==> config.mk <==
export PLATFORM = asap7
export DESIGN_NAME = operand_stack
export DESIGN_NICKNAME = d
export VERILOG_FILES = /design/src/rtl/operand_stack_pkg.sv /design/src/rtl/operand_stack.sv
export SDC_FILE = /design/constraint.sdc
export NUM_CORES = 1
export LEC_CHECK = 0
export ABC_CLOCK_PERIOD_IN_PS = 770
export BUFFER_PORTS_ARGS = -buffer_cell BUFx2_ASAP7_75t_R
export CELL_PAD_IN_SITES_DETAIL_PLACEMENT = 0
export CELL_PAD_IN_SITES_GLOBAL_PLACEMENT = 2
export CORE_UTILIZATION = 33
export CORNER = TC
export DETAILED_ROUTE_END_ITERATION = 10
export PLACE_DENSITY_LB_ADDON = 0.1
export SLEW_MARGIN = 5
export SYNTH_ARGS = -nofsm -noshare
export SYNTH_HDL_FRONTEND = slang
export SYNTH_SLANG_ARGS = --single-unit
export TNS_END_PERCENT = 10
==> constraint.sdc <==
# times in ps, capacitances in fF
create_clock -name clk -period 770 [get_ports clk]
set_clock_uncertainty 10 [all_clocks]
set_input_delay 154 -clock clk [delete_from_list [all_inputs] [get_ports clk]]
set_output_delay 154 -clock clk [all_outputs]
set_load 5 [all_outputs]
==> src/rtl/operand_stack_pkg.sv <==
// Shared definitions for the stack-MIPS operand stack: default geometry and the
// controller's two-bit stack operation encoding ({pop, push}).
package operand_stack_pkg;

  localparam int STACK_WIDTH = 8;
  localparam int STACK_DEPTH = 16;

  typedef enum logic [1:0] {
    OP_NOP  = 2'b00,
    OP_PUSH = 2'b01,
    OP_POP  = 2'b10,
    OP_REPL = 2'b11
  } stack_op_e;

endpackage

==> src/rtl/operand_stack.sv <==
// LIFO operand stack exposing top and next-on-stack for single-cycle binary ops,
// with sticky overflow/underflow flags for the controller.
module operand_stack
  import operand_stack_pkg::*;
#(
  parameter int WIDTH = STACK_WIDTH,
  parameter int DEPTH = STACK_DEPTH
) (
  input  logic                       clk,
  input  logic                       rst,
  input  logic                       push,
  input  logic                       pop,
  input  logic [WIDTH-1:0]           push_data,
  input  logic                       clr_err,
  output logic [WIDTH-1:0]           tos,
  output logic [WIDTH-1:0]           nos,
  output logic [$clog2(DEPTH+1)-1:0] count,
  output logic                       empty,
  output logic                       full,
  output logic                       ovf,
  output logic                       udf
);

  localparam int CW = $clog2(DEPTH+1);
  localparam int AW = (DEPTH > 1) ? $clog2(DEPTH) : 1;
  localparam logic [CW-1:0] DEPTH_C = CW'(DEPTH);

  logic [WIDTH-1:0] mem [DEPTH];
  logic [CW-1:0]    count_reg;
  logic             ovf_reg;
  logic             udf_reg;
  stack_op_e        op;
  logic             wr_en;
  logic [AW-1:0]    wr_addr;
  logic [AW-1:0]    top_addr;
  logic [AW-1:0]    below_addr;

  assign op         = stack_op_e'({pop, push});
  assign empty      = (count_reg == '0);
  assign full       = (count_reg == DEPTH_C);
  assign top_addr   = AW'(count_reg - CW'(1));
  assign below_addr = AW'(count_reg - CW'(2));

  // Push writes the free slot above top; replace-top overwrites the top slot.
  assign wr_en   = ((op == OP_PUSH) && !full) || ((op == OP_REPL) && !empty);
  assign wr_addr = (op == OP_PUSH) ? AW'(count_reg) : top_addr;

  // Storage is never reset; stale entries are hidden by the count-based masking below.
  always_ff @(posedge clk) begin
    if (rst && wr_en) begin
      mem[wr_addr] <= push_data;
    end
  end

  always_ff @(posedge clk or negedge rst) begin
    if (!rst) begin
      count_reg <= '0;
      ovf_reg   <= 1'b0;
      udf_reg   <= 1'b0;
    end else begin
      if (clr_err) begin
        ovf_reg <= 1'b0;
        udf_reg <= 1'b0;
      end
      // Errors raised this cycle are assigned last so they win over clr_err.
      case (op)
        OP_PUSH: begin
          if (full) ovf_reg <= 1'b1;
          else      count_reg <= count_reg + CW'(1);
        end
        OP_POP: begin
          if (empty) udf_reg <= 1'b1;
          else       count_reg <= count_reg - CW'(1);
        end
        OP_REPL: begin
          if (empty) udf_reg <= 1'b1;
        end
        default: ;
      endcase
    end
  end

  assign tos   = empty ? '0 : mem[top_addr];
  assign nos   = (count_reg < CW'(2)) ? '0 : mem[below_addr];
  assign count = count_reg;
  assign ovf   = ovf_reg;
  assign udf   = udf_reg;

endmodule

==> summary.txt, run 1 <==
Outcome
  • Outcome: finished clean

Finish
  • Commonest non-fill, non-tap cell in the layout: DFFHQNx1
  • Final Net Count: around 970
  • Fin area: around 130 µm²
  • N_diodes: 0
  • Max reg flops: 128
  • Final Non-Filler Cells: 1,104
  • Share of cells above drive strength 1: 33.92%
  • Commonest cells after routing, fill and taps aside: DFFHQNx1 (128), INVx1 (105), NAND2x1 (100)
  • Area delta synth->final: 4.312%
  • Final core utilization: between 30% and 40%

Timing
  • Sum Neg Setup Slack: 0 ps
  • Fmax: about 1300 MHz
  • Endpoints failing hold: 0
  • Setup ws final: around 15 ps
  • Tmin final: between 700 and 800 ps
  • Worst slew margin: a little under 6%
  • Setup Viol. Count Final: 0
  • Tcrit/Tclk final: approximately 100%
  • RSZ-0062 raised after global routing: no
  • Slew at the pin with the worst max-slew slack: 301.3 ps
  • Final number of max-transition violations: 0

Place
  • Place WS: 167.7 ps
  • DP Area: about 120 µm²
  • Placed cells: between 1,000 and 1,500
  • Detailed Place HPWL: approximately 2500 µm
  • IO buf count: 37
  • GP Congestion: ~0.57

Setup path
  • Worst reg2reg path depth: 7
  • WS Path Type: flop to primary output
  • Setup crit end kind: primary output
  • CP startpoint kind: flop
  • Req. time, crit path: between 600 and 700 ps
  • Worst EP arrival: slightly below 600 ps
  • Reg-to-reg startpoint: count[2]
  • Worst R2R Setup Slack: roughly 260 ps
  • Reg-to-Reg End: mem[1][6]
  • CP max FO: 103

GRT
  • GRT Total Usage: 10.36%
  • Number of global-route vias before repair: 7,867
  • Largest net degree at the start of global routing: roughly 110
  • First-pass GRT wire length: 5334 µm
  • Total gr overflow: 0

Detailed routing
  • WL M4: 174 µm
  • Initial DRC Count: between 150 and 200
  • DRC violations left: 0
  • M2 wire length: around 1800 µm
  • TritonRoute pass-1 iters: 4
  • Routed vias/inst: between 8 and 9
  • Drt wl/cell: ~3.4 µm
  • Max layer used: M5
  • DRT antenna net count: 0
  • Vias: roughly 9,300
  • Final wirelength: about 3800 µm
  • WL M3: 1746 µm

Clocking
  • Post-CTS sizing: 0
  • Root Buffer: BUFx4
  • H-tree levels: 4
  • Clk sink count: roughly 140
  • CTS Buf Count: 17
  • CTS Hold Bufs: 0
  • Max clock buf depth: 2
  • Post-CTS Setup Repair Bufs: 0
  • Reg clk slew, reported paths: between 15 and 20 ps
  • Worst-Skew Late Latency: 86 ps
  • CTS tree: built

Floorplanning
  • Io pins: 38
  • Die Ht: ~21 µm
  • Die ar.: 444.0 µm²
  • Row Count: 70
  • Core ar.: around 360 µm²
  • Initial cell density of the core: 33.41%
  • Die Span X: between 20 and 25 µm

Worst hold path
  • Hold WC Path Type: flop to flop
  • Hold Path Origin: mem[6][7]
  • Hold path endpoint: mem[6][7]
  • Cells on Worst Hold Path: 2

Yosys
  • Synthesis-stage register bit count: 135
  • Sequential area share after synthesis: approximately a third
  • Mapped Avg Cell Area: approximately 0.12 µm²
  • Post-synthesis cell type count: 44
  • Top FF cell, synth: DFFHQNx1
  • Synthesized instance count: slightly below 1,000
  • Mapped Area: roughly 120 µm²
  • Synth warnings: 1
  • Async SR Flop Fraction: between 5 and 6%

Power and ir drop
  • VDD IR-drop max: between 0.003 and 0.004 V
  • Leak Pwr: about 100 nW
  • Pwr Density: 13,850 nW/µm²

Flow run
  • Max Cap Viol: 0
-- cells in the mapped netlist, types with 4 or more instances --
library cell | number | share of area [%]
NAND3x1 | 5 | 0.67
AOI21x1 | 9 | 0.87
NOR2x1 | 14 | 1.0
OR4x1 | 47 | 4.0
DFFASRHQNx1 | 7 | 2.2
OA21x2 | 99 | 8.4
NAND2x1 | 100 | 7.3
AO21x2 | 17 | 1.4
DFFHQNx1 | 128 | 31
BUFx6f | 8 | 0.97
AND2x2 | 21 | 1.5
AO21x1 | 65 | 4.7
OR3x1 | 32 | 2.3
BUFx2 | 50 | 3.0
AO32x1 | 18 | 1.7
OA222x2 | 15 | 2.2
OAI22x1 | 27 | 3.3
AND3x1 | 26 | 1.9
OR2x2 | 4 | 0.29
INVx1 | 105 | 3.8
BUFx4f | 9 | 0.87
OA211x2 | 63 | 6.1
AND4x1 | 35 | 3.0
XNOR2x2 | 13 | 1.7
BUFx3 | 20 | 1.5
-- stage by stage --
stage | power [mW] | hold WS [ps]
2_1_floorplan | 1.358 | 54.30
3_3_place_gp | 1.531 | 55.73
3_5_place_dp | 1.528 | 56.14
4_1_cts | 1.734 | 53.21
5_1_grt | 1.790 | 50.39
6_report | 1.734 | 56.35
-- area by class of cell --
cell class | instances | area (µm²)
Fill cell | 1763 | 234.1
Multi-Input combinational cell | 637 | 67.40
Sequential cell | 135 | 39.98
Clock buffer | 30 | 4.928
Inverter | 107 | 4.724
Tap cell | 140 | 4.082
Timing Repair Buffer | 48 | 3.776
Tie cell | 7 | 0.3062
-- cells by family after synthesis --
family | after synthesis | synth area share [%]
compound gates | 328 | 30.82
flops | 135 | 33.31
xor+xnor | 15 | 2.004
other cells | 1 | 0.03644
simple gates | 294 | 23.34
buf+inv | 195 | 10.50
-- routing by layer --
| metal | up-vias | track usage (%) |
|---|---|---|
| M1 | 3427 | - |
| M2 | 5440 | 26.92 |
| M3 | 384 | 19.56 |
| M4 | 42 | 2.345 |
| M5 | 0 | 1.628 |
| M6 | 0 | 0 |
| M7 | - | 0 |
-- critical path, cell delays in order, from the launching register on --
cell	delay, ps
DFFASRHQNx1	64
BUFx6f	42
NAND2x1	162
BUFx3	58
OAI22x1	16
OR3x1	32
AO32x1	32
BUFx2	28
-- worst max path at each step --
stage,endpoint,slack (ps),from
4_1_cts,tos[2],70,count[1]
5_1_grt,tos[2],2,count[1]
6_report,tos[2],15,count[1]
2_1_floorplan,tos[0],314,count[1]
3_5_place_dp,tos[2],168,count[1]
3_3_place_gp,tos[2],169,count[1]
-- report_power, final --
part / leakage, nW / switching, mW / internal [mW]
sequential: 30.3 / 0.0972 / 0.391
clock: 6.94 / 0.0830 / 0.124
combinational: 63.9 / 0.592 / 0.447
No activity file was read; power rests on OpenSTA's default activity.
==> run 2: changes to the inputs <==
- PLACE_DENSITY: not set -> 0.68
- PLACE_DENSITY_LB_ADDON: 0.1 -> not set
==> summary.txt, run 2 (same netlist as run 1, synthesis figures left out) <==
Detailed routing
  • M2 wire length: 1580 µm (-13%)
  • Routed vias/inst: 8.397 (-0.24%)
  • Vias: 9,304 (+0.12%)
  • WL M4: 277 µm (+59%)
  • DRC violations left: 0 (unchanged)
  • TritonRoute pass-1 iters: 4 (unchanged)
  • Final wirelength: 3552 µm (-6.6%)
  • DRT antenna net count: 0 (unchanged)
  • WL M3: 1641 µm (-6.0%)
  • Drt wl/cell: 3.206 µm (-6.9%)
  • Initial DRC Count: 319 (+100%)

GRT
  • Largest net degree at the start of global routing: 66 (-39%)
  • Number of global-route vias before repair: 7,841 (-0.33%)
  • GRT Total Usage: 9.673% (-0.69 points)
  • First-pass GRT wire length: 5048 µm (-5.4%)
  • Total gr overflow: 0 (unchanged)

Clocking
  • Clk sink count: 135 (unchanged)
  • Max clock buf depth: 2 (unchanged)
  • CTS Buf Count: 17 (unchanged)
  • Worst-Skew Late Latency: 87 ps (about the same)
  • CTS tree: built
  • Post-CTS sizing: 0 (unchanged)
  • CTS Hold Bufs: 0 (unchanged)
  • H-tree levels: 4 (unchanged)
  • Root Buffer: BUFx4
  • Reg clk slew, reported paths: 16 ps (about the same)
  • Post-CTS Setup Repair Bufs: 0 (unchanged)

Setup path
  • WP depth: 8 (+1)
  • Req. time, crit path: 606 ps (about the same)
  • CP max FO: 44 (-57%)
  • CP startpoint kind: flop
  • Worst EP arrival: 490 ps (-101 ps)
  • Delay of the slowest critical-path stage: 63 ps (-100 ps)
  • Worst reg2reg path depth: 8 (+1)
  • Reg-to-reg startpoint: count[0]
  • WS Path Type: flop to primary output
  • Setup crit end kind: primary output
  • Worst R2R Setup Slack: 306 ps (+42 ps)
  • Slowest CP cell: DFFASRHQNx1
  • Top cell by count, worst path: BUFx3
  • Delay-heaviest family, CP: buffers and inverters
  • Reg-to-Reg End: mem[1][4]
  • Buf/Inv on CP: 4 (+1)
  • Crit-path cells: BUFx3 -> INVx1 -> NAND2x1 -> BUFx3 -> OAI22x1 -> OR3x1 -> AO33x2 -> BUFx2

Timing
  • Slew at the pin with the worst max-slew slack: 200.1 ps (-101.2 ps)
  • Worst slew margin: 37.47% (+32 points)
  • Endpoints failing hold: 0 (unchanged)
  • Setup Viol. Count Final: 0 (unchanged)
  • Fmax: 1529 MHz (+15%)
  • Tmin final: 654.2 ps (-101.0 ps)
  • Tcrit/Tclk final: 84.95% (-13 points)
  • RSZ-0062 raised after global routing: no
  • Final number of max-transition violations: 0 (unchanged)
  • Sum Neg Setup Slack: 0 ps (unchanged)

Finish
  • Max reg flops: 128 (unchanged)
  • Final Net Count: 968 (+0.21%)
  • N_diodes: 0 (unchanged)
  • Commonest cells after routing, fill and taps aside: DFFHQNx1 (128), INVx1 (105), NAND2x1 (100)
  • Share of cells above drive strength 1: 34.19% (+0.27 points)
  • Final Non-Filler Cells: 1,108 (+0.36%)
  • Area delta synth->final: 5.466%
  • Commonest non-fill, non-tap cell in the layout: DFFHQNx1

Outcome
  • Outcome: finished clean

Power and ir drop
  • Combinational share of power: 57.8% (-2.1 points)
  • Pwr Density: 13,890 nW/µm² (+0.26%)
  • VDD IR-drop max: 0.003421 V (about the same)
  • Clock power share: 14.2% (+2.3 points)
  • Leak Pwr: 103.4 nW (+2.3%)
  • Sw frac: 43.72% (-0.79 points)
  • P_sw: 768.6 µW (-0.43%)
  • Pint: 989.3 µW (+2.8%)
  • Reg power frac: 28.0% (-0.2 points)

Floorplanning
  • Io pins: 38 (unchanged)
  • Core ar.: 359.3 µm² (unchanged)
  • Initial cell density of the core: 33.41% (unchanged)
  • Die Span X: 21.07 µm (unchanged)
  • Row Count: 70 (unchanged)
  • Die Ht: 21.07 µm (unchanged)
  • Die ar.: 444.0 µm² (unchanged)

Place
  • GP Congestion: 0.5979 (+4.3%)
  • Detailed Place HPWL: 2395 µm (-4.5%)
  • Placed cells: 1,076 (+0.19%)
  • IO buf count: 37 (unchanged)

Flow run
  • Max Cap Viol: 0 (unchanged)

Worst hold path
  • Hold WC Path Type: input pin to asynchronous set/reset pin
run 2: changes by cell type in the layout (fill, tap and decap cells not counted), moves of 2 or more:
cell,delta
BUFx4f,-6
BUFx24,+3
BUFx3,+2
INVx3,+2
INVx5,+2
run 2: how the worst max path moves through the flow:
stage / from / to / slack [ps]
global route: count[0] / tos[7] / 95
finish: count[0] / tos[7] / 116
detailed placement: count[0] / tos[7] / 213
CTS: count[0] / tos[7] / 117
floorplan: count[1] / tos[0] / 314
global placement: count[0] / tos[7] / 216
run 2: final cells by class:
| type | instances | area [µm²] |
|---|---|---|
| repair buffers | 50 | 3.951 |
| well taps | 140 | 4.082 |
| fillers | 1754 | 232.7 |
| multi-input cells | 637 | 67.40 |
| tie cells | 7 | 0.3062 |
| inverters | 107 | 4.724 |
| flip-flops and latches | 135 | 39.98 |
| clock inverters | 5 | 0.4666 |
| clock buffers | 27 | 5.672 |
run 2: routing by layer:
metal	up-vias	part of all wire [%]	GRT usage [%]
M1	3433	-	-
M2	5320	44	24.74
M3	505	46	18.16
M4	46	7.8	2.576
M5	0	1.5	1.693
M6	0	0	0
M7	-	0	0
run 2: stage by stage:
step	total power, mW	setup WS (ps)	area (µm²)	hold WS (ps)	utilization (%)
final	1.758	115.8	126.6	54.07	35.24
after global routing	1.813	94.97	126.6	47.74	35.24
after CTS	1.757	117.4	126.6	49.59	35.24
after detailed placement	1.511	212.7	120.4	56.88	33.53
after global placement	1.512	215.6	120.4	55.96	33.53
after floorplan	1.358	314.0	120.3	54.30	-
run 2: power by group through the flow:
stage                     clock, mW  combinational, mW  sequential [mW]
final                         0.249               1.02            0.492
after global routing          0.257               1.06            0.498
after CTS                     0.250               1.02            0.491
after detailed placement          0               1.01            0.497
after global placement            0               1.01            0.500
after floorplan                   0              0.883            0.475
==> run 3: changes to the inputs <==
- ABC_AREA: not set -> 1
- ABC_CLOCK_PERIOD_IN_PS: 770 -> 555
- PLACE_DENSITY: 0.68 -> 0.71
- clock period: 770 -> 555 ps (I/O delays scaled with it)
==> summary.txt, run 3 <==
Setup path
  • Delay of the slowest critical-path stage: 54 ps (-9 ps)
  • CP startpoint kind: flop
  • Worst R2R Setup Slack: 90 ps (-215 ps)
  • Setup crit end kind: primary output
  • Worst reg2reg path depth: 13 (+5)
  • Top cell by count, worst path: AOI21x1
  • Req. time, crit path: 434 ps (-172 ps)
  • Worst EP arrival: 421 ps (-69 ps)
  • Crit-path cells: BUFx3 -> BUFx6f -> BUFx8 -> NOR2x1 -> AO21x1 -> NAND2x1 -> AOI21x1 -> OAI21x1 -> AOI21x1 -> BUFx2
  • Slowest CP cell: DFFASRHQNx1
  • CP max FO: 90 (+100%)
  • Reg-to-Reg End: mem[6][4]
  • WS Path Type: flop to primary output
  • Crit path from: count[0]
  • Reg-to-reg startpoint: count[0]

GRT
  • First-pass GRT wire length: 6132 µm (+21%)
  • Largest net degree at the start of global routing: 91 (+38%)
  • Total gr overflow: 0 (unchanged)
  • GRT Total Usage: 9.279% (-0.39 points)
  • Number of global-route vias before repair: 9,588 (+22%)

Timing
  • Tmin final: between 500 and 600 ps
  • RSZ-0062 raised after global routing: no
  • Final number of max-transition violations: 0 (unchanged)
  • WHS: 19.45 ps (-34.63 ps)
  • Slew at the pin with the worst max-slew slack: 178.1 ps (-22.03 ps)
  • Setup Viol. Count Final: 0 (unchanged)
  • Endpoints failing hold: 0 (unchanged)
  • Tcrit/Tclk final: a little under 100%
  • Fmax: around 1800 MHz
  • Sum Neg Setup Slack: 0 ps (unchanged)
  • Worst slew margin: 44.36% (+6.9 points)

Yosys
  • Synthesized instance count: 1,243 (+28%)
  • Mapped Area: 152.1 µm² (+27%)
  • Post-synthesis cell type count: 30 (-32%)
  • Post-synth top cells: NAND2x1 (191), OAI21x1 (174), INVx1 (151)
  • Leading post-synthesis cells by cell area: DFFHQNx1 (25%), NAND3x1 (14%), OAI21x1 (13%)
  • Synth warnings: 1 (unchanged)
  • Synth top area share: 24.54% (-6.6 points)
  • Top FF cell, synth: DFFHQNx1
  • Mapped Avg Cell Area: 0.1224 µm² (-1.3%)
  • Sequential area share after synthesis: 26.28% (-7.0 points)
  • Synthesis-stage register bit count: 135 (unchanged)
  • Most common cell in the netlist: NAND2x1
  • Yosys top cell by area: DFFHQNx1
  • Async SR Flop Fraction: 5.185% (unchanged)

Floorplanning
  • Io pins: 38 (unchanged)
  • Die ar.: 550.8 µm² (+24%)
  • Core ar.: 457.3 µm² (+27%)
  • Row Count: 79 (+13%)
  • Die Ht: 23.47 µm (+11%)
  • Initial cell density of the core: 33.27% (-0.14 points)
  • Die Span X: 23.47 µm (+11%)

Power and ir drop
  • Leak Pwr: 131.3 nW (+27%)
  • VDD IR-drop max: 0.009189 V (+170%)
  • Pwr Density: 16,620 nW/µm² (+20%)
  • Tot Pwr: 2.733 mW (+55%)

Worst hold path
  • Hold WC Path Type: input pin to asynchronous set/reset pin

Place
  • DP Area: 156.0 µm² (+30%)
  • Detailed Place HPWL: 2804 µm (+17%)
  • Placed cells: 1,387 (+29%)
  • IO buf count: 37 (unchanged)
  • GP Congestion: 0.5804 (-2.9%)

Finish
  • Area delta synth->final: 8.089%
  • Final Non-Filler Cells: 1,422 (+28%)
  • Commonest non-fill, non-tap cell in the layout: NAND2x1
  • Fin area: 164.4 µm² (+30%)
  • Max reg flops: 128 (unchanged)
  • Share of cells above drive strength 1: 14.24% (-20 points)
  • Final Net Count: 1,264 (+31%)
  • Commonest cells after routing, fill and taps aside: NAND2x1 (190), OAI21x1 (174), INVx1 (148)
  • N_diodes: 0 (unchanged)

Clocking
  • Root Buffer: BUFx8
  • CTS Hold Bufs: 0 (unchanged)
  • Reg clk slew, reported paths: 13 ps (-3 ps)
  • Worst-Skew Late Latency: 81 ps (-6 ps)
  • Max clock buf depth: 2 (unchanged)
  • CTS tree: built
  • H-tree levels: 4 (unchanged)
  • Clk sink count: 135 (unchanged)
  • CTS Buf Count: 17 (unchanged)

Detailed routing
  • DRT antenna net count: 0 (unchanged)
  • M2 wire length: 1851 µm (+17%)
  • WL M3: 1989 µm (+21%)
  • Vias: 11,124 (+20%)
  • WL M4: 330 µm (+19%)
  • DRC violations left: 0 (unchanged)
  • Routed vias/inst: 7.823 (-6.8%)
  • Drt wl/cell: 2.982 µm (-7.0%)
  • Initial DRC Count: 164 (-49%)
  • TritonRoute pass-1 iters: 3 (-1)
  • Final wirelength: 4240 µm (+19%)

Flow run
  • Max Cap Viol: 0 (unchanged)

Outcome
  • Outcome: finished clean
## run 3: changes by cell type in the layout (fill, tap and decap cells not counted), moves of 30 or more
| cell | previous run | this run |
|---|---|---|
| AOI22x1 | 3 | 40 |
| AO21x1 | 65 | 112 |
| OA211x2 | 63 | 0 |
| NAND2x1 | 100 | 190 |
| OR4x1 | 47 | 1 |
| NAND3x1 | 5 | 131 |
| OR3x1 | 32 | 2 |
| INVx1 | 105 | 148 |
| OA21x2 | 99 | 5 |
| OAI21x1 | 3 | 174 |
| AND4x1 | 35 | 0 |
| AOI21x1 | 9 | 77 |
## run 3: worst max path at each step
| stage | endpoint |
|---|---|
| detailed placement | tos[7] |
| global route | tos[1] |
| floorplan | tos[0] |
| finish | tos[2] |
| CTS | nos[7] |
| global placement | tos[7] |
## run 3: logic make-up after synthesis
family | Yosys count | synth area share (%)
compound gates | 431 | 31.92
xor+xnor | 5 | 0.5271
buf+inv | 270 | 11.19
flops | 135 | 26.28
other cells | 1 | 0.02875
simple gates | 401 | 30.05
## run 3: timing repair
| item | in CTS | in global routing |
|---|---|---|
| setup buffers | 3 | 0 |
| gates resized for setup | 0 | 6 |
| setup endpoints to repair | 8 | 13 |
| hold endpoints to repair | 0 | 0 |
## run 3: cell type report
cell class	count	area [µm²]
clock buffer	26	7.407
clock inverter	6	0.5249
fill	2223	292.8
inverter	157	7.042
multi-input combinational	837	95.19
sequential	135	39.98
tap	158	4.607
tie	7	0.3062
timing repair buffer	96	9.375
## run 3: worst max-delay path: cells and delay by family (launching register included)
kind                   cells  cell delay, ps
AOI/OAI and AO/OA          4              74
and+or+nand+nor            2              45
DFF                        1              54
buffers and inverters      4             116
## run 3: where the power goes
part	internal, mW	switching, mW
combinational	0.537	1.17
sequential	0.503	0.0872
clock	0.287	0.148
## run 3: metal layers
layer / vias up / global-route usage, % / part of all wire (%)
M4: 44 / 2.391 / 7.8
M5: 0 / 1.612 / 1.6
M7: - / 0 / 0
M3: 517 / 17.82 / 47
M6: 0 / 0 / 0
M2: 6449 / 23.43 / 44
M1: 4114 / - / -
## run 3: per-stage QoR
| stage | utilization, % | setup WS [ps] |
|---|---|---|
| after floorplan | - | 136.9 |
| after global placement | 34.11 | 77.98 |
| after detailed placement | 34.11 | 74.93 |
| after CTS | 35.91 | 2.960 |
| after global routing | 35.96 | 2.380 |
| final | 35.96 | 12.74 |
